`config.mk`:
```
export PLATFORM = ihp-sg13g2
export DESIGN_NAME = nibble_serial_adder
export DESIGN_NICKNAME = d
export VERILOG_FILES = /design/src/rtl/nsa_pkg.sv /design/src/rtl/cla4_slice.sv /design/src/rtl/nibble_serial_adder.sv
export SDC_FILE = /design/constraint.sdc
export NUM_CORES = 1
export LEC_CHECK = 0
export BUFFER_PORTS_ARGS = -buffer_cell sg13g2_buf_1
export CAP_MARGIN = 20
export CORE_MARGIN = 20
export CORE_UTILIZATION = 55
export CTS_CLUSTER_DIAMETER = 150
export DETAILED_ROUTE_END_ITERATION = 10
export PLACE_DENSITY_LB_ADDON = 0.12
export RECOVER_POWER = 25
export SETUP_SLACK_MARGIN = 0.2
export SYNTH_ARGS = -nofsm -noshare
export SYNTH_HDL_FRONTEND = slang
export SYNTH_SLANG_ARGS = --single-unit
```
`constraint.sdc`:
```
create_clock -name clk -period 1.8 [get_ports clk]
set_input_delay 0.18 -clock clk [delete_from_list [all_inputs] [get_ports clk]]
set_output_delay 0.18 -clock clk [all_outputs]
set_load 0.005 [all_outputs]
```
`src/rtl/nsa_pkg.sv`:
```
// Shared constants, FSM encoding and counter sizing for the nibble-serial adder.
package nsa_pkg;

    localparam int NIBBLE = 4;

    typedef enum logic [1:0] {
        IDLE = 2'd0,
        RUN  = 2'd1,
        DONE = 2'd2
    } state_e;

    // ceil(log2(nibbles)), never less than one bit so a single-nibble build still has a counter
    function automatic int cntWidth(input int nibbles);
        int w;
        w = 0;
        while ((1 << w) < nibbles) begin
            w++;
        end
        return (w < 1) ? 1 : w;
    endfunction

endpackage

```
`src/rtl/cla4_slice.sv`:
```
// Purely combinational 4-bit carry-lookahead adder slice.
module cla4_slice (
    input  logic [3:0] x,
    input  logic [3:0] y,
    input  logic       ci,
    output logic [3:0] s,
    output logic       co
);

    logic [3:0] g;
    logic [3:0] p;
    logic [4:1] c;

    assign g = x & y;
    assign p = x ^ y;

    // every carry is a flat sum of products of g/p and ci, none depends on a previous carry
    assign c[1] = g[0] | (p[0] & ci);
    assign c[2] = g[1] | (p[1] & g[0]) | (p[1] & p[0] & ci);
    assign c[3] = g[2] | (p[2] & g[1]) | (p[2] & p[1] & g[0]) | (p[2] & p[1] & p[0] & ci);
    assign c[4] = g[3] | (p[3] & g[2]) | (p[3] & p[2] & g[1]) | (p[3] & p[2] & p[1] & g[0])
                | (p[3] & p[2] & p[1] & p[0] & ci);

    assign s  = p ^ {c[3], c[2], c[1], ci};
    assign co = c[4];

endmodule

```
`src/rtl/nibble_serial_adder.sv`:
```
// WIDTH-bit adder that reuses one 4-bit CLA slice, one nibble per clock, LSB first.
// Optional signed overflow output enabled by defining NIBBLE_SERIAL_SIGNED_OVF_EN.
module nibble_serial_adder
    import nsa_pkg::*;
#(
    parameter int WIDTH = 16
) (
    input  logic             clk,
    input  logic             rst,
    input  logic             in_valid,
    output logic             in_ready,
    input  logic [WIDTH-1:0] a,
    input  logic [WIDTH-1:0] b,
    input  logic             cin,
    output logic             out_valid,
    input  logic             out_ready,
    output logic [WIDTH-1:0] sum,
    output logic             cout,
    output logic             busy
`ifdef NIBBLE_SERIAL_SIGNED_OVF_EN
    ,
    output logic             ovf
`endif
);

    localparam int N  = WIDTH / NIBBLE;
    localparam int CW = cntWidth(N);
    localparam logic [CW-1:0] LAST = CW'(N - 1);

    if ((WIDTH < NIBBLE) || ((WIDTH % NIBBLE) != 0)) begin : gWidthCheck
        $error("nibble_serial_adder: WIDTH must be a multiple of 4 and at least 4");
    end

    state_e          state_q, state_d;
    logic [WIDTH-1:0] aSh_q, aSh_d;
    logic [WIDTH-1:0] bSh_q, bSh_d;
    logic             carry_q, carry_d;
    logic [CW-1:0]    count_q, count_d;
    logic [WIDTH-1:0] sum_q, sum_d;
    logic             cout_q, cout_d;
`ifdef NIBBLE_SERIAL_SIGNED_OVF_EN
    logic             ovf_q, ovf_d;
`endif

    logic [NIBBLE-1:0] sliceS;
    logic              sliceCo;
    logic [WIDTH-1:0]  aShifted;

    cla4_slice uSlice (
        .x  (aSh_q[NIBBLE-1:0]),
        .y  (bSh_q[NIBBLE-1:0]),
        .ci (carry_q),
        .s  (sliceS),
        .co (sliceCo)
    );

    // partial sums enter the top of the A shifter as its consumed nibbles leave the
    // bottom, so after N shifts that register holds the whole result
    if (N == 1) begin : gOneNibble
        assign aShifted = sliceS;
    end else begin : gMultiNibble
        assign aShifted = {sliceS, aSh_q[WIDTH-1:NIBBLE]};
    end

    always_ff @(posedge clk or posedge rst) begin
        if (rst) begin
            state_q <= IDLE;
            aSh_q   <= '0;
            bSh_q   <= '0;
            carry_q <= 1'b0;
            count_q <= '0;
            sum_q   <= '0;
            cout_q  <= 1'b0;
`ifdef NIBBLE_SERIAL_SIGNED_OVF_EN
            ovf_q   <= 1'b0;
`endif
        end else begin
            state_q <= state_d;
            aSh_q   <= aSh_d;
            bSh_q   <= bSh_d;
            carry_q <= carry_d;
            count_q <= count_d;
            sum_q   <= sum_d;
            cout_q  <= cout_d;
`ifdef NIBBLE_SERIAL_SIGNED_OVF_EN
            ovf_q   <= ovf_d;
`endif
        end
    end

    always_comb begin
        state_d = state_q;
        aSh_d   = aSh_q;
        bSh_d   = bSh_q;
        carry_d = carry_q;
        count_d = count_q;
        sum_d   = sum_q;
        cout_d  = cout_q;
`ifdef NIBBLE_SERIAL_SIGNED_OVF_EN
        ovf_d   = ovf_q;
`endif
        case (state_q)
            IDLE: begin
                if (in_valid) begin
                    aSh_d   = a;
                    bSh_d   = b;
                    carry_d = cin;
                    count_d = '0;
                    state_d = RUN;
                end
            end
            RUN: begin
                aSh_d   = aShifted;
                bSh_d   = bSh_q >> NIBBLE;
                carry_d = sliceCo;
                count_d = count_q + 1'b1;
                if (count_q == LAST) begin
                    sum_d   = aShifted;
                    cout_d  = sliceCo;
`ifdef NIBBLE_SERIAL_SIGNED_OVF_EN
                    // on the last nibble the operands' sign bits are still at bit 3 of the shifters
                    ovf_d   = (aSh_q[NIBBLE-1] == bSh_q[NIBBLE-1]) && (sliceS[NIBBLE-1] != aSh_q[NIBBLE-1]);
`endif
                    state_d = DONE;
                end
            end
            DONE: begin
                if (out_ready) begin
                    state_d = IDLE;
                end
            end
            default: begin
                state_d = IDLE;
            end
        endcase
    end

    // in_ready is deliberately low in DONE: no accept on the same edge a result is consumed
    assign in_ready  = (state_q == IDLE);
    assign out_valid = (state_q == DONE);
    assign busy      = (state_q != IDLE);
    assign sum       = sum_q;
    assign cout      = cout_q;
`ifdef NIBBLE_SERIAL_SIGNED_OVF_EN
    assign ovf       = ovf_q;
`endif

endmodule

```
`ihp-sg13g2_excerpts/config.mk`:
```
# Some lines of ihp-sg13g2/config.mk
# A value set with ?= is a default, which the design's own settings replace.
export DONT_USE_CELLS += \
sg13g2_lgcp_1 \
sg13g2_sighold \
sg13g2_slgcp_1 \
sg13g2_dfrbp_2
export CORE_MARGIN ?= 17.5
export PLACE_DENSITY ?= 0.65
export MIN_ROUTING_LAYER    ?= Metal2
export MAX_ROUTING_LAYER    ?= Metal5
```
`ihp-sg13g2_excerpts/tech.lef`:
```
# Some lines of ihp-sg13g2/lef/sg13g2_tech.lef
LAYER Metal2
  TYPE ROUTING ;
  DIRECTION VERTICAL ;
  PITCH 0.48 ;
  WIDTH 0.20 ;
END Metal2
LAYER Metal3
  TYPE ROUTING ;
  DIRECTION HORIZONTAL ;
  PITCH 0.42 ;
  WIDTH 0.20 ;
END Metal3
LAYER Metal4
  TYPE ROUTING ;
  DIRECTION VERTICAL ;
  PITCH 0.48 ;
  WIDTH 0.20 ;
END Metal4
LAYER Metal5
  TYPE ROUTING ;
  DIRECTION HORIZONTAL ;
  PITCH 0.42 ;
  WIDTH 0.20 ;
END Metal5
# Some lines of ihp-sg13g2/lef/sg13g2_stdcell.lef
SITE CoreSite
  CLASS CORE ;
  SIZE 0.48 BY 3.78 ;
END CoreSite
```
`ihp-sg13g2_excerpts/setRC.tcl`:
```
# Some lines of ihp-sg13g2/setRC.tcl
# Resistance in kohm and capacitance in pF, per um of wire. Final timing uses extracted values instead.
set_layer_rc -layer Metal2 -resistance 2.53519E-03 -capacitance 1.69121E-04
set_layer_rc -layer Metal3 -resistance 1.54329E-03 -capacitance 1.82832E-04
set_layer_rc -layer Metal4 -resistance 6.31424E-04 -capacitance 1.66454E-04
set_layer_rc -layer Metal5 -resistance 6.84051E-04 -capacitance 8.57431E-05
set_wire_rc -signal -resistance 2.07259E-03 -capacitance 1.73072E-04
set_wire_rc -clock -resistance 2.48603E-03 -capacitance 1.44812E-04
```
`ihp-sg13g2_excerpts/cells.lib`:
```
/* Parts of the Liberty data used for synthesis and timing (excerpt, values as in the source). It
   holds, for a selection of cell families, the type with the most total area after synthesis of the
   first run. It also covers part of the worst setup path after layout of the first run. Delay
   tables are given for some arcs of that path, cut to the rows and columns near its slews and
   loads. Where several tables fit an arc's edges, the slowest sets its delay; tables that set no
   delay on this path are left out. Other cells, attributes and tables are omitted. */
/* ihp-sg13g2/lib/sg13g2_stdcell_typ_1p20V_25C.lib */
library (sg13g2_stdcell_typ_1p20V_25C) {
  delay_model : table_lookup;
  capacitive_load_unit (1,pf);
  leakage_power_unit : "1pW";
  time_unit : "1ns";
  voltage_unit : "1V";
  input_threshold_pct_fall : 50;
  input_threshold_pct_rise : 50;
  nom_temperature : 25;
  nom_voltage : 1.2;
  output_threshold_pct_fall : 50;
  output_threshold_pct_rise : 50;
  slew_lower_threshold_pct_fall : 20;
  slew_lower_threshold_pct_rise : 20;
  slew_upper_threshold_pct_fall : 80;
  slew_upper_threshold_pct_rise : 80;
  operating_conditions (sg13g2_stdcell_typ_1p20V_25C) {
    process : 1;
    temperature : 25;
    voltage : 1.2;
  }
  lu_table_template (TIMING_DELAY_7x7ds1) {
    variable_1 : input_net_transition;
    variable_2 : total_output_net_capacitance;
  }
  cell (sg13g2_a221oi_1) {
    area : 14.5152;
    pin (Y) {
      direction : "output";
      function : "!((A1*A2)+(B1*B2)+C1)";
      max_capacitance : 0.3;
      timing () {
        related_pin : "C1";
        timing_sense : negative_unate;
        timing_type : combinational;
        when : "(!A1 * !A2 * B1 * !B2)";
        cell_rise (TIMING_DELAY_7x7ds1) {
          index_1 ("0.0186, 0.0966");
          index_2 ("0.001, 0.0234, 0.039");
          values ( \
            "0.0608354, 0.227885, 0.341697", \
            "0.0892334, 0.26018, 0.37449" \
          );
        }
      }
    }
    pin (A1) {
      direction : "input";
      capacitance : 0.00296655;
      rise_capacitance : 0.00294125;
      fall_capacitance : 0.00299185;
    }
    pin (A2) {
      direction : "input";
      capacitance : 0.00300247;
      rise_capacitance : 0.00305076;
      fall_capacitance : 0.00295419;
    }
    pin (B1) {
      direction : "input";
      capacitance : 0.00292453;
      rise_capacitance : 0.00291621;
      fall_capacitance : 0.00293285;
    }
    pin (B2) {
      direction : "input";
      capacitance : 0.00302059;
      rise_capacitance : 0.00308525;
      fall_capacitance : 0.00295594;
    }
    pin (C1) {
      direction : "input";
      capacitance : 0.0028559;
      rise_capacitance : 0.00293337;
      fall_capacitance : 0.00277843;
    }
  }
  cell (sg13g2_buf_2) {
    area : 9.072;
    pin (X) {
      direction : "output";
      function : "A";
      max_capacitance : 0.6;
      timing () {
        related_pin : "A";
        timing_sense : positive_unate;
        timing_type : combinational;
        cell_rise (TIMING_DELAY_7x7ds1) {
          index_1 ("0.0186, 0.0966, 0.174");
          index_2 ("0.001, 0.0468, 0.078");
          values ( \
            "0.0560683, 0.126202, 0.169967", \
            "0.0935084, 0.164723, 0.20844", \
            "0.117733, 0.190429, 0.234213" \
          );
        }
      }
    }
    pin (A) {
      direction : "input";
      capacitance : 0.00261926;
      rise_capacitance : 0.002663;
      fall_capacitance : 0.00257552;
    }
  }
  cell (sg13g2_buf_4) {
    area : 14.5152;
    pin (X) {
      direction : "output";
      function : "A";
      max_capacitance : 1.2;
      timing () {
        related_pin : "A";
        timing_sense : positive_unate;
        timing_type : combinational;
        cell_rise (TIMING_DELAY_7x7ds1) {
          index_1 ("0.3294, 0.6408");
          index_2 ("0.001, 0.0936");
          values ( \
            "0.186016, 0.270647", \
            "0.250398, 0.343617" \
          );
        }
      }
    }
    pin (A) {
      direction : "input";
      capacitance : 0.00370215;
      rise_capacitance : 0.0038592;
      fall_capacitance : 0.00354511;
    }
  }
  cell (sg13g2_dfrbpq_1) {
    area : 48.9888;
    cell_leakage_power : 510.516;
    pin (Q) {
      direction : "output";
      function : "IQ";
      max_capacitance : 0.3;
      timing () {
        related_pin : "CLK";
        timing_sense : non_unate;
        timing_type : rising_edge;
        cell_rise (TIMING_DELAY_7x7ds1) {
          index_1 ("0.0186, 0.0966");
          index_2 ("0.001, 0.0234, 0.039");
          values ( \
            "0.156312, 0.221556, 0.264872", \
            "0.193883, 0.259702, 0.303134" \
          );
        }
      }
    }
    pin (CLK) {
      direction : "input";
      capacitance : 0.00276968;
      rise_capacitance : 0.00296935;
      fall_capacitance : 0.00253673;
    }
    pin (D) {
      direction : "input";
      capacitance : 0.00141962;
      rise_capacitance : 0.00140953;
      fall_capacitance : 0.00142972;
    }
    pin (RESET_B) {
      direction : "input";
      capacitance : 0.00508666;
      rise_capacitance : 0.00509659;
      fall_capacitance : 0.00507838;
    }
    ff (IQ,IQN) {
      clear : "RESET_B'";
      clocked_on : "CLK";
      next_state : "D";
    }
  }
  cell (sg13g2_inv_1) {
    area : 5.4432;
    pin (Y) {
      direction : "output";
      function : "!(A)";
      max_capacitance : 0.3;
      timing () {
        related_pin : "A";
        timing_sense : negative_unate;
        timing_type : combinational;
        cell_fall (TIMING_DELAY_7x7ds1) {
          index_1 ("0.0966, 0.174");
          index_2 ("0.001, 0.0234");
          values ( \
            "0.0396842, 0.11785", \
            "0.0504068, 0.151895" \
          );
        }
      }
    }
    pin (A) {
      direction : "input";
      capacitance : 0.00286745;
      rise_capacitance : 0.0029192;
      fall_capacitance : 0.00281571;
    }
  }
  cell (sg13g2_mux2_1) {
    area : 18.144;
    cell_leakage_power : 246.339;
    pin (X) {
      direction : "output";
      function : "(!S*A0)+(S*A1)";
      max_capacitance : 0.3;
    }
    pin (A0) {
      direction : "input";
      capacitance : 0.00278055;
      rise_capacitance : 0.00282301;
      fall_capacitance : 0.00273808;
    }
    pin (A1) {
      direction : "input";
      capacitance : 0.00288461;
      rise_capacitance : 0.0029269;
      fall_capacitance : 0.00284232;
    }
    pin (S) {
      direction : "input";
      capacitance : 0.00505031;
      rise_capacitance : 0.00509659;
      fall_capacitance : 0.00500403;
    }
  }
  cell (sg13g2_nand2_1) {
    area : 7.2576;
    cell_leakage_power : 81.2456;
    pin (Y) {
      direction : "output";
      function : "!(A*B)";
      max_capacitance : 0.3;
    }
    pin (A) {
      direction : "input";
      capacitance : 0.00288593;
      rise_capacitance : 0.00292764;
      fall_capacitance : 0.00284422;
    }
    pin (B) {
      direction : "input";
      capacitance : 0.00297812;
      rise_capacitance : 0.00309603;
      fall_capacitance : 0.0028602;
    }
  }
  cell (sg13g2_nor3_1) {
    area : 9.072;
    pin (Y) {
      direction : "output";
      function : "!(A+B+C)";
      max_capacitance : 0.3;
      timing () {
        related_pin : "C";
        timing_sense : negative_unate;
        timing_type : combinational;
        cell_fall (TIMING_DELAY_7x7ds1) {
          index_1 ("0.0186, 0.0966, 0.174");
          index_2 ("0.001, 0.0234");
          values ( \
            "0.0238641, 0.073307", \
            "0.0474234, 0.119443", \
            "0.0598103, 0.153787" \
          );
        }
      }
    }
    pin (A) {
      direction : "input";
      capacitance : 0.00301098;
      rise_capacitance : 0.00297013;
      fall_capacitance : 0.00305182;
    }
    pin (B) {
      direction : "input";
      capacitance : 0.00302226;
      rise_capacitance : 0.00301265;
      fall_capacitance : 0.00303188;
    }
    pin (C) {
      direction : "input";
      capacitance : 0.00289876;
      rise_capacitance : 0.00297618;
      fall_capacitance : 0.00282134;
    }
  }
  cell (sg13g2_o21ai_1) {
    area : 9.072;
    cell_leakage_power : 126.64;
    pin (Y) {
      direction : "output";
      function : "!((A1+A2)*B1)";
      max_capacitance : 0.3;
      timing () {
        related_pin : "B1";
        timing_sense : negative_unate;
        timing_type : combinational;
        when : "(!A1 * A2)";
        cell_rise (TIMING_DELAY_7x7ds1) {
          index_1 ("0.0966, 0.174");
          index_2 ("0.0234, 0.039, 0.0648, 0.108");
          values ( \
            "0.147256, 0.200681, 0.287231, 0.43188", \
            "0.18345, 0.241251, 0.329751, 0.474512" \
          );
        }
      }
    }
    pin (A1) {
      direction : "input";
      capacitance : 0.00337155;
      rise_capacitance : 0.00346418;
      fall_capacitance : 0.00327892;
    }
    pin (A2) {
      direction : "input";
      capacitance : 0.0033406;
      rise_capacitance : 0.00352754;
      fall_capacitance : 0.00315366;
    }
    pin (B1) {
      direction : "input";
      capacitance : 0.00320963;
      rise_capacitance : 0.00329962;
      fall_capacitance : 0.00311964;
    }
  }
  cell (sg13g2_xnor2_1) {
    area : 14.5152;
    cell_leakage_power : 194.767;
    pin (Y) {
      direction : "output";
      function : "!(A^B)";
      max_capacitance : 0.3;
    }
    pin (A) {
      direction : "input";
      capacitance : 0.00562179;
      rise_capacitance : 0.00565498;
      fall_capacitance : 0.0055886;
    }
    pin (B) {
      direction : "input";
      capacitance : 0.00508831;
      rise_capacitance : 0.00510961;
      fall_capacitance : 0.00506701;
    }
  }
}
```
== Use of the excerpt's cells after synthesis of the first run ==
{| class="wikitable"
|+ Instances and area
! cell !! number !! total area (sq um)
|-
| dfrbpq_1 || 54 || 2,645.4
|-
| mux2_1 || 54 || 979.8
|-
| o21ai_1 || 18 || 163.3
|-
| nand2_1 || 16 || 116.1
|-
| xnor2_1 || 7 || 101.6
|-
| a221oi_1 || 5 || 72.6
|-
| inv_1 || 12 || 65.3
|-
| buf_2 || 6 || 54.4
|-
| nor3_1 || 5 || 45.4
|-
| buf_4 || 1 || 14.5
|-
| other types (15) || 46 || 458.7
|-
| total || 224 || 4,717.1
|}

== Cell delays on the worst setup path of the routed design of the first run ==
Loads are pin plus wire capacitance. Wire resistance can move a delay away from a plain table lookup.

* Kind: flip-flop to flip-flop
* Launch clock arrival: 0.2318 ns

{| class="wikitable"
|+ Arc by arc
! cell !! arc !! edges !! input wire delay (ns) !! input transition (ns) !! fanout !! load capacitance (pF) !! arc delay (ns) !! output arrival (ns)
|-
| dfrbpq_1 || CLK -> Q || rise -> rise || 0.0000 || 0.0487 || 3 || 0.0139 || 0.2085 || 0.4403
|-
| buf_1 || A -> X || rise -> rise || 0.0001 || 0.0651 || 8 || 0.0340 || 0.1648 || 0.6053
|-
| inv_1 || A -> Y || rise -> fall || 0.0002 || 0.1441 || 5 || 0.0231 || 0.1373 || 0.7428
|-
| o21ai_1 || B1 -> Y || fall -> rise || 0.0000 || 0.1008 || 7 || 0.0460 || 0.2256 || 0.9684
|-
| buf_4 || A -> X || rise -> rise || 0.0004 || 0.4704 || 8 || 0.0428 || 0.2547 || 1.2234
|-
| buf_2 || A -> X || rise -> rise || 0.0006 || 0.0727 || 8 || 0.0335 || 0.1321 || 1.3561
|-
| nor3_1 || C -> Y || rise -> fall || 0.0002 || 0.0781 || 1 || 0.0055 || 0.0553 || 1.4116
|-
| a221oi_1 || C1 -> Y || fall -> rise || 0.0000 || 0.0558 || 1 || 0.0040 || 0.0973 || 1.5090
|}

* Arrival time: 1.5090 ns
* Required time: 1.8900 ns
* Slack: 0.3810 ns

==> results of run 1 <==
## registers in the layout, indices dropped and copies added (netlist names)
register  flops
sum          16
bSh_q        16
aSh_q        16
count_q       2
carry_q       1
state_q       2
cout          1
## placed cells by master (no fill, tap or decap), types with 2 or more instances in the layout
master    netlist  layout
and2_1          3       3
inv_1          12      14
buf_4           1      11
dfrbpq_1       54      54
nor2_1         10      10
o21ai_1        18      18
buf_1           2      80
a21oi_1         7       7
mux2_1         54      54
nand2_1        16      16
nor4_1          4       4
or2_1           2       2
nor2b_1         2       2
a221oi_1        5       5
nor3_1          5       5
xnor2_1         7       7
a22oi_1         8       8
## metrics by stage
step | cell area (um2) | util [%] | instances
after global placement | 5206 | 64.97 | 296
after detailed placement | 5206 | 64.97 | 296
after global routing | 5347 | 66.73 | 307
final | 5347 | 66.73 | 307
after CTS | 5347 | 66.73 | 307
after floorplan | 4717 | - | 224
## how the worst min path moves through the flow
| stage | startpoint | to | slack, ns | cells past startpoint |
|---|---|---|---|---|
| floorplan | sum[10] | sum[10] | 0.27 | 2 |
| global placement | sum[14] | sum[14] | 0.27 | 2 |
| detailed placement | sum[13] | sum[13] | 0.28 | 2 |
| CTS | out_ready | state_q[1] | 0.12 | 3 |
| global route | out_ready | state_q[1] | 0.13 | 3 |
| finish | out_ready | state_q[1] | 0.13 | 3 |
## report_power, final
part	switching (mW)	internal (mW)	total, mW
sequential	0.269	2.44	2.71
combinational	0.793	0.965	1.76
clock	0.242	0.188	0.430
## final cells by class
cell class	count	area (um2)
multi-input cells	147	1876
clock buffers	9	130.6
fillers	381	2665
clock inverters	2	10.89
flip-flops and latches	54	2645
repair buffers	83	618.7
inverters	12	65.32
## kinds of logic (layout without fill, tap and decap cells)
group / after synthesis / in the layout / synth area share, %
AO/OA/AOI/OAI: 38 / 38 / 8.186
XOR/XNOR: 8 / 8 / 2.462
buffers and inverters: 23 / 106 / 4.154
flip-flops: 54 / 54 / 56.08
multiplexers: 54 / 54 / 20.77
AND/OR/NAND/NOR: 47 / 47 / 8.347
## metal layers
layer | vias to the layer above | share of wire [%]
Metal2 | 827 | 51
Metal4 | 4 | 1.9
Metal5 | - | 0.15
Metal3 | 39 | 47
Metal1 | 1002 | -
## worst max-delay path, delay by kind of cell (launching register included)
family          cells  cell delay [ns]
compound gates      2             0.33
buf+inv             4             0.68
flops               1             0.21
simple gates        1             0.06
==> impl_results.rst, run 1 <==
.. list-table::
   :header-rows: 1

   * - Metric
     - Value
   * - Outcome
     - complete, no violations
   * - Final Hold Violating Endpoints
     - 0
   * - Final worst-path setup slack
     - roughly 0.38 ns
   * - Distinct cell type count of the synthesized netlist
     - 25
   * - Chip Height
     - 132.6 um
   * - Detailed-route via count
     - 1872
   * - Worst slew margin relative to its limit
     - ~80%
   * - CTS tree
     - built
   * - Relative area change from synthesis to final layout
     - 13.35%
   * - Post-Synthesis Cell Area
     - 0.004717 mm2
   * - N_diodes
     - 0
   * - Number of buffers created by CTS
     - 9
   * - Crit path max-delay cell type
     - buf_4
   * - Setup repair after global routing missed its margin
     - false
   * - Pins over their fanout limit
     - 0
   * - Post-synthesis area per instance
     - 21.06 um2
   * - R2r startpoint
     - state_q[1]
   * - Number of antenna violations at the first check in global routing
     - 0
   * - Placeable core region
     - ~0.008 mm2
   * - Setup Viol. Count Final
     - 0
   * - Data required, critical path
     - 1.89 ns
   * - Crit-path cells
     - buf_1 > inv_1 > o21ai_1 > buf_4 > buf_2 > nor3_1 > a221oi_1
   * - Post-DRT Antenna Nets
     - 0
   * - Worst hold margin
     - around 0.13 ns
   * - Post-synth top flop
     - dfrbpq_1
   * - Crit. End Element
     - register
   * - Metal2 global-route usage
     - 16.90%
   * - Number of nets at the end of the flow
     - 344
   * - Launch point of the critical path
     - state_q[1]
   * - Mean routed wirelength per cell
     - 26.70 um
   * - DRT iter0 DRCs
     - 65
   * - Crit share post-route
     - 78.83%
   * - 1st-pass router iterations
     - 4
   * - Wire length on Metal2
     - 4213 um
   * - Effective utilization at floorplan
     - 58.88%
   * - Metal3 layer usage reported by global route
     - 11.01%
   * - GRT overflow
     - 0
   * - Synth top area cells
     - dfrbpq_1 56%, mux2_1 21%, o21ai_1 3.5%
   * - Global route hottest layer
     - Metal2
   * - # resized after CTS
     - 0
   * - Max FO, Critical Path
     - 8
   * - Post-CTS Hold Fix Bufs
     - 0
   * - Post-route total power
     - approximately 4.9 mW
   * - Largest net degree at the start of global routing
     - 9
   * - Arr. time, crit path
     - roughly 1.5 ns
   * - CP peak stage delay
     - 0.25 ns
   * - Via count of the first global-routing pass
     - 2019
   * - Leakage power figure
     - 197.8 nW
   * - Cell count after synthesis
     - 224
   * - Slew Limit Fails
     - 0
   * - Metal4 usage
     - 0%
   * - Critical path start-end classification
     - register to register
   * - Peak supply drop
     - approximately 8.6 mV
   * - Register area share after synthesis
     - 56.08%
   * - Count of clock tree sinks
     - 54
   * - Slew of the pin with the lowest slew margin
     - between 0.4 and 0.5 ns
   * - FF-to-FF path depth
     - 7
   * - Max Clk Rate
     - 0.7047 GHz
   * - Total number of tap cells
     - 0
   * - CTS max path bufs
     - 2
   * - Total I/O pin count
     - 57
   * - Total of max-cap violations
     - 0
   * - Endpoint of the worst-slack reg-to-reg timing path
     - aSh_q[13]
   * - Average vias per placed instance
     - 6.098
   * - Share of the synthesized area in the top cell type
     - 56.08%
   * - Final weighted congestion of routability-driven global placement
     - 0.5292
   * - Endpoint of the worst setup timing path
     - aSh_q[13]
   * - Die outline area
     - 0.01759 mm2
   * - Buffers added on ports
     - between 50 and 60
   * - HPWL reported at the end of detailed placement
     - 6606 um
   * - Min cycle time layout
     - about 1.4 ns
   * - Post-synthesis cell type with the largest combined area
     - dfrbpq_1
   * - Post-placement setup slack
     - 0.4126 ns
   * - Clock slew at reported path FFs
     - 0.05 ns
   * - Hold WC Path Type
     - primary input to register
   * - First-pass GRT wire length
     - ~13000 um
   * - Number of flip-flops and latches in the synthesized netlist
     - 54
   * - Worst reg2reg setup slack
     - 0.38 ns
   * - Final setup TNS
     - 0 ns
   * - Synthesized net count
     - 261
   * - Count of standard-cell rows
     - 23
   * - Post-CTS repair timing setup buffer count
     - 0
   * - Wire length reported by the detailed router
     - 8197 um
   * - Clock insertion delay at the later pin of the skew report
     - 0.23 ns
   * - Root buffer cell
     - buf_4
   * - Number of levels in the clock H-tree
     - 3
   * - Most used standard cells in the synthesized netlist
     - 54 x dfrbpq_1, 54 x mux2_1, 18 x o21ai_1, 16 x nand2_1, 12 x inv_1
   * - Metal4 layer wire length in the routed design
     - 155 um
   * - Kind of start point of the critical path
     - register
   * - Die outline width
     - 132.6 um
   * - Total of warnings raised by yosys
     - 1
   * - Overall global routing resource usage
     - between 6 and 7%
   * - Detailed-routed wire length on Metal3
     - 3816 um
   * - Worst setup skew after layout
     - 0.005337 ns
   * - Number of DRC violations after detailed routing
     - 0
   * - Power per cell area
     - around 920 mW/mm2
   * - Ratio of cells with drive above 1 in the final layout
     - between 4 and 5%
Note: power is estimated with default switching activity, not from simulation.
==> run 2: changes to the inputs <==
- clock period: 1.8 -> 1.48 ns (I/O delays scaled with it)
==> run 2 against run 1 <==
Net effect: maximum frequency is 20% higher; total power is 22% higher; setup slack worse by 0.083 ns; global-route usage is 0.13 points lower; combinational power is 22% higher; wire length is 0.11% higher; sequential share of layout area stayed put; largest cell class unchanged; highest routed layer is now Metal4.
==> impl_results.rst, run 2 (synthesized netlist as in run 1, its figures left out) <==
.. list-table::
   :header-rows: 1

   * - Metric
     - Value
   * - Placeable core region
     - 0.008012 mm2
   * - Leakage power figure
     - 195.3 nW
   * - Switching power as a share of total power
     - 26.78%
   * - 1st-pass router iterations
     - 4
   * - # resized after CTS
     - 0
   * - Total I/O pin count
     - between 50 and 60
   * - Overall global routing resource usage
     - between 6 and 7%
   * - Count of standard-cell rows
     - 23
   * - Buffers added on ports
     - 56
   * - Switching power of the nets
     - 1.602 mW
   * - GRT overflow
     - 0
   * - Min cycle time layout
     - around 1.2 ns
   * - Setup Viol. Count Final
     - 0
   * - Relative area change from synthesis to final layout
     - 13.35%
   * - Mean routed wirelength per cell
     - around 27 um
   * - Worst hold margin
     - 0.09577 ns
   * - Kind of start point of the critical path
     - register
   * - Crit path max-delay cell type
     - buf_1
   * - Reg power frac
     - 55.3%
   * - Max FO, Critical Path
     - 8
   * - Peak supply drop
     - 8.374 mV
   * - Final weighted congestion of routability-driven global placement
     - 0.5329
   * - Max Clk Rate
     - 0.8457 GHz
   * - Total number of tap cells
     - 0
   * - Number of DRC violations after detailed routing
     - 0
   * - Post-DRT Antenna Nets
     - 0
   * - Slew of the pin with the lowest slew margin
     - 0.3151 ns
   * - Outcome
     - complete, no violations
   * - CP peak stage delay
     - 0.24 ns
   * - Die outline width
     - 132.6 um
   * - Commonest non-fill, non-tap cell in the layout
     - buf_1
   * - Worst setup skew after layout
     - about 0.0055 ns
   * - First-pass GRT wire length
     - between 10000 and 15000 um
   * - Data required, critical path
     - 1.60 ns
   * - N_diodes
     - 0
   * - CTS max path bufs
     - 2
   * - Number of levels in the clock H-tree
     - 3
   * - R2r startpoint
     - state_q[0]
   * - Ratio of cells with drive above 1 in the final layout
     - 4.545%
   * - Crit. End Element
     - register
   * - Hold WC Path Type
     - primary input to register
   * - Largest net degree at the start of global routing
     - 9
   * - Chip Height
     - approximately 130 um
   * - Share of power burned in combinational logic
     - 35.9%
   * - Cell Int Power
     - 4.380 mW
   * - Final Hold Violating Endpoints
     - 0
   * - Power per cell area
     - 1119 mW/mm2
   * - CTS tree
     - built
   * - HPWL reported at the end of detailed placement
     - 6641 um
   * - Wire length reported by the detailed router
     - 8206 um
   * - Slew Limit Fails
     - 0
   * - Origin of the worst min-delay path
     - out_ready
   * - Post-CTS Hold Fix Bufs
     - 0
   * - Detailed-route via count
     - roughly 1900
   * - Arr. time, crit path
     - around 1.3 ns
   * - Crit share post-route
     - 79.90%
   * - Number of buffers created by CTS
     - 9
   * - Worst slew margin relative to its limit
     - 87.43%
   * - Root buffer cell
     - buf_4
   * - Number of antenna violations at the first check in global routing
     - 0
   * - Clock insertion delay at the later pin of the skew report
     - 0.23 ns
   * - Total of max-cap violations
     - 0
   * - Clock slew at reported path FFs
     - 0.05 ns
   * - Average vias per placed instance
     - 6.052
   * - Post-CTS repair timing setup buffer count
     - 0
   * - Critical path start-end classification
     - register to register
   * - Clock network power share
     - 8.8%
   * - Count of clock tree sinks
     - 54
   * - Pins over their fanout limit
     - 0
   * - DRT iter0 DRCs
     - 82
   * - Via count of the first global-routing pass
     - 1984
   * - Effective utilization at floorplan
     - about three fifths
   * - Total of fill cells in the finished design
     - between 300 and 400
   * - Number of nets at the end of the flow
     - 345
   * - Final setup TNS
     - 0 ns
   * - Die outline area
     - ~0.018 mm2
   * - Setup repair after global routing missed its margin
     - false
   * - Crit-path cells
     - nor2b_2 > buf_1 > buf_1 > mux2_1 > mux2_1
   * - Leading cell types in the layout, fill and taps excluded
     - 82 x buf_1, 54 x mux2_1, 54 x dfrbpq_1
   * - Launch point of the critical path
     - state_q[0]
## run 2: changes by cell type in the layout (fill, tap and decap cells not counted)
cell   delta
buf_4     -1
buf_1     +2
## run 2: power by group through the flow
stage / clock (mW) / combinational [mW] / sequential [mW]
2_1_floorplan: 0 / 1.68 / 3.24
3_3_place_gp: 0 / 2.12 / 3.32
3_5_place_dp: 0 / 2.16 / 3.34
4_1_cts: 0.542 / 2.17 / 3.32
5_1_grt: 0.585 / 2.36 / 3.37
6_report: 0.527 / 2.15 / 3.31
## run 2: final cells by class
cell class,instances,area (um2),area share [%]
sequential,54,2645,49.47
multi-input combinational,147,1876,35.09
timing repair buffer,84,618.7,11.57
clock buffer,9,130.6,2.443
inverter,12,65.32,1.222
clock inverter,2,10.89,0.2036
## run 2: through the flow
step | cell area (um2) | utilization (%) | worst slack, ns | power (mW) | instances
floorplan | 4719 | - | 0.5192 | 4.919 | 224
global placement | 5211 | 65.04 | 0.3432 | 5.442 | 297
detailed placement | 5211 | 65.04 | 0.2980 | 5.504 | 297
CTS | 5352 | 66.80 | 0.2949 | 6.027 | 308
global route | 5347 | 66.73 | 0.2150 | 6.320 | 308
finish | 5347 | 66.73 | 0.2975 | 5.982 | 308
## run 2: worst paths after layout
path,endpoint,slack (ns),cells after the start
setup / recovery,aSh_q[7],0.30,5
hold / removal,state_q[1],0.1,3
setup reg to reg,aSh_q[7],0.30,5
hold reg to reg,sum[13],0.29,2
max in group asynchronous,sum[2],0.69,4
min in group asynchronous,sum[6],0.25,2
## run 2: routing by layer
metal,vias to the layer above,GRT usage (%),wire [um]
Metal5,-,0,0
Metal4,0,0,119
Metal3,28,10.71,3794
Metal2,826,16.72,4292
Metal1,1010,-,-
## run 2: critical path, delay by kind of cell, from the launching register on
family / cells / cell delay, ns
buf+inv: 2 / 0.41
mux: 2 / 0.33
flops: 1 / 0.21
simple gates: 1 / 0.13
==> run 3: changes to the inputs <==
- CORE_UTILIZATION: 55 -> 50
- clock period: 1.48 -> 1 ns (I/O delays scaled with it)
==> run 3 against run 2 <==
Net effect: the flow now finishes with violations (setup timing); first-iteration DRC count unchanged; non-clock buffer count increased by 40; cell count increased by 14%; maximum frequency increased by 18%; clock power increased by 62%; via count increased by 10%; sequential share of layout area decreased by 6.9 points; utilization increased by 4.4 points; clock-buffer cell count increased by 4; clock skew increased by 0.0010 ns; sequential cell count unchanged; global-route usage increased by 0.19 points; critical path type unchanged; critical endpoint is now cout; highest routed layer unchanged.
==> impl_results.rst, run 3 (synthesized netlist as in run 1, its figures left out) <==
.. list-table::
   :header-rows: 1

   * - Metric
     - Value
   * - Slew Limit Fails
     - 0
   * - Post-placement setup slack
     - -0.01433 ns
   * - DRT iter0 DRCs
     - 82
   * - Die outline area
     - 0.01881 mm2
   * - Overall global routing resource usage
     - 6.863%
   * - Root buffer cell
     - buf_4
   * - CP peak stage delay
     - 0.21 ns
   * - Pins over their fanout limit
     - 0
   * - Number of non-filler instances in the completed layout
     - between 300 and 400
   * - Data required, critical path
     - 1.09 ns
   * - Mean routed wirelength per cell
     - between 20 and 30 um
   * - Final setup TNS
     - -0.001028 ns
   * - Min cycle time layout
     - roughly 1.0 ns
   * - Cell Int Power
     - 7.601 mW
   * - Detailed-route via count
     - 2056
   * - Crit-path cells
     - nor2b_2 > buf_2 > buf_8 > and2_1 > nor2_1 > nor4_1
   * - Number of buffers created by CTS
     - 9
   * - Cell area reported after detailed placement
     - 0.005338 mm2
   * - Commonest non-fill, non-tap cell in the layout
     - buf_1
   * - Buffers added on ports
     - 56
   * - Total of max-cap violations
     - 0
   * - Hold WC Path Type
     - primary input to register
   * - Number of antenna violations at the first check in global routing
     - 0
   * - Die outline width
     - 137.1 um
   * - Switching power as a share of total power
     - 26.52%
   * - Max FO, Critical Path
     - 8
   * - Critical path start-end classification
     - register to register
   * - Post-DRT Antenna Nets
     - 0
   * - N_diodes
     - 0
   * - Number of levels in the clock H-tree
     - 3
   * - Final weighted congestion of routability-driven global placement
     - 0.5445
   * - Kind of start point of the critical path
     - register
   * - Clock insertion delay at the later pin of the skew report
     - 0.23 ns
   * - GRT overflow
     - 0
   * - Worst setup skew after layout
     - 0.006502 ns
   * - Effective utilization at floorplan
     - 53.63%
   * - Leakage power figure
     - 206.8 nW
   * - Clock network power share
     - between 8 and 9%
   * - Setup repair after global routing missed its margin
     - true
   * - Largest net degree at the start of global routing
     - 9
   * - Number of DRC violations after detailed routing
     - 0
   * - Slew of the pin with the lowest slew margin
     - around 0.23 ns
   * - Total number of tap cells
     - 0
   * - Worst slew margin relative to its limit
     - 91.02%
   * - CTS tree
     - built
   * - Chip Height
     - 137.1 um
   * - Metal4 layer wire length in the routed design
     - 212 um
   * - Average vias per placed instance
     - between 5 and 6
   * - Reg power frac
     - a little under half
   * - Crit. End Element
     - register
   * - Final worst-path setup slack
     - -0.001028 ns
   * - Max Clk Rate
     - ~1 GHz
   * - Crit share post-route
     - 100.1%
   * - Post-route total power
     - around 10 mW
   * - Share of power burned in combinational logic
     - 44.1%
   * - Count of standard-cell rows
     - 24
   * - Final Hold Violating Endpoints
     - 0
   * - Placeable core region
     - 0.008796 mm2
   * - Wire length on Metal2
     - 5236 um
   * - Via count of the first global-routing pass
     - 2181
   * - Arr. time, crit path
     - 1.09 ns
   * - Setup Viol. Count Final
     - 1
   * - HPWL reported at the end of detailed placement
     - 6873 um
   * - Failing checks
     - setup timing
   * - Cell area after layout
     - 0.006258 mm2
   * - Detailed-routed wire length on Metal3
     - 3991 um
   * - Peak supply drop
     - 18.81 mV
   * - Switching power of the nets
     - 2.744 mW
   * - Count of clock tree sinks
     - 54
   * - Ratio of cells with drive above 1 in the final layout
     - 21.31%
   * - Total I/O pin count
     - 57
   * - Power per cell area
     - 1653 mW/mm2
   * - 1st-pass router iterations
     - 4
   * - Crit path max-delay cell type
     - dfrbpq_2
   * - Outcome
     - finished, violations left
   * - Number of cells in the design after placement
     - 305
   * - Wire length reported by the detailed router
     - 9440 um
   * - Leading cell types in the layout, fill and taps excluded
     - 90 x buf_1, 54 x mux2_1, 45 x dfrbpq_1
   * - Clock slew at reported path FFs
     - 0.05 ns
   * - CTS max path bufs
     - 2
   * - Number of nets at the end of the flow
     - 385
   * - Relative area change from synthesis to final layout
     - 32.65%
   * - First-pass GRT wire length
     - roughly 15000 um
-- run 3: cell types whose count changed in the layout (fill, tap and decap cells not counted), moves of 8 or more --
| cell | before | now |
|---|---|---|
| dfrbpq_1 | 54 | 45 |
| buf_2 | 1 | 15 |
| buf_8 | 0 | 15 |
| buf_1 | 82 | 90 |
| dfrbpq_2 | 0 | 9 |
-- run 3: final cells by class --
class                      count  area (um2)
inverter                      12       72.58
fill                         404        2538
clock buffer                  13       159.7
sequential                    54        2662
timing repair buffer         124        1415
multi-input combinational    147        1938
clock inverter                 2       10.89
-- run 3: metal layers --
metal	track usage (%)	part of all wire (%)
Metal5	0	0
Metal4	0	2.2
Metal3	10.37	42
Metal2	18.04	55
-- run 3: path summary, 6_finish.rpt --
path / depth (start not counted) / start / slack, ns / end
setup / recovery: 6 / state_q[0] / -0.001 / cout
hold / removal: 3 / out_ready / 0.06 / state_q[1]
setup reg to reg: 6 / state_q[0] / -0.001 / cout
hold reg to reg: 2 / sum[13] / 0.29 / sum[13]
max in group asynchronous: 5 / rst / 0.28 / bSh_q[14]
min in group asynchronous: 2 / rst / 0.20 / aSh_q[11]
-- run 3: timing repair --
action | 4_1_cts | 5_1_grt
gates resized for setup | 51 | 25
hold buffers | 0 | 0
pin swaps | 16 | 10
gates cloned | 0 | 0
endpoints found under the setup margin | 56 | 56
setup buffers | 20 | 12
-- run 3: power groups by stage --
stage,Combinational (mW),Sequential (mW),Clock (mW)
after detailed placement,3.32,4.95,0
after floorplan,2.71,4.81,0
after CTS,4.10,4.92,0.869
final,4.56,4.93,0.853
after global placement,3.25,4.93,0
after global routing,4.94,5.03,0.944
-- run 3: stage by stage --
| stage | hold WS, ns | utilization [%] |
|---|---|---|
| 5_1_grt | 0.05355 | 71.14 |
| 2_1_floorplan | 0.2280 | - |
| 3_5_place_dp | 0.2772 | 60.68 |
| 4_1_cts | 0.04562 | 68.15 |
| 6_report | 0.06047 | 71.14 |
| 3_3_place_gp | 0.2726 | 60.52 |
-- run 3: worst max-delay path, delay by kind of cell (launching register included) --
kind | cells | cell delay (ns)
simple gates | 4 | 0.46
buf+inv | 2 | 0.21
flops | 1 | 0.21
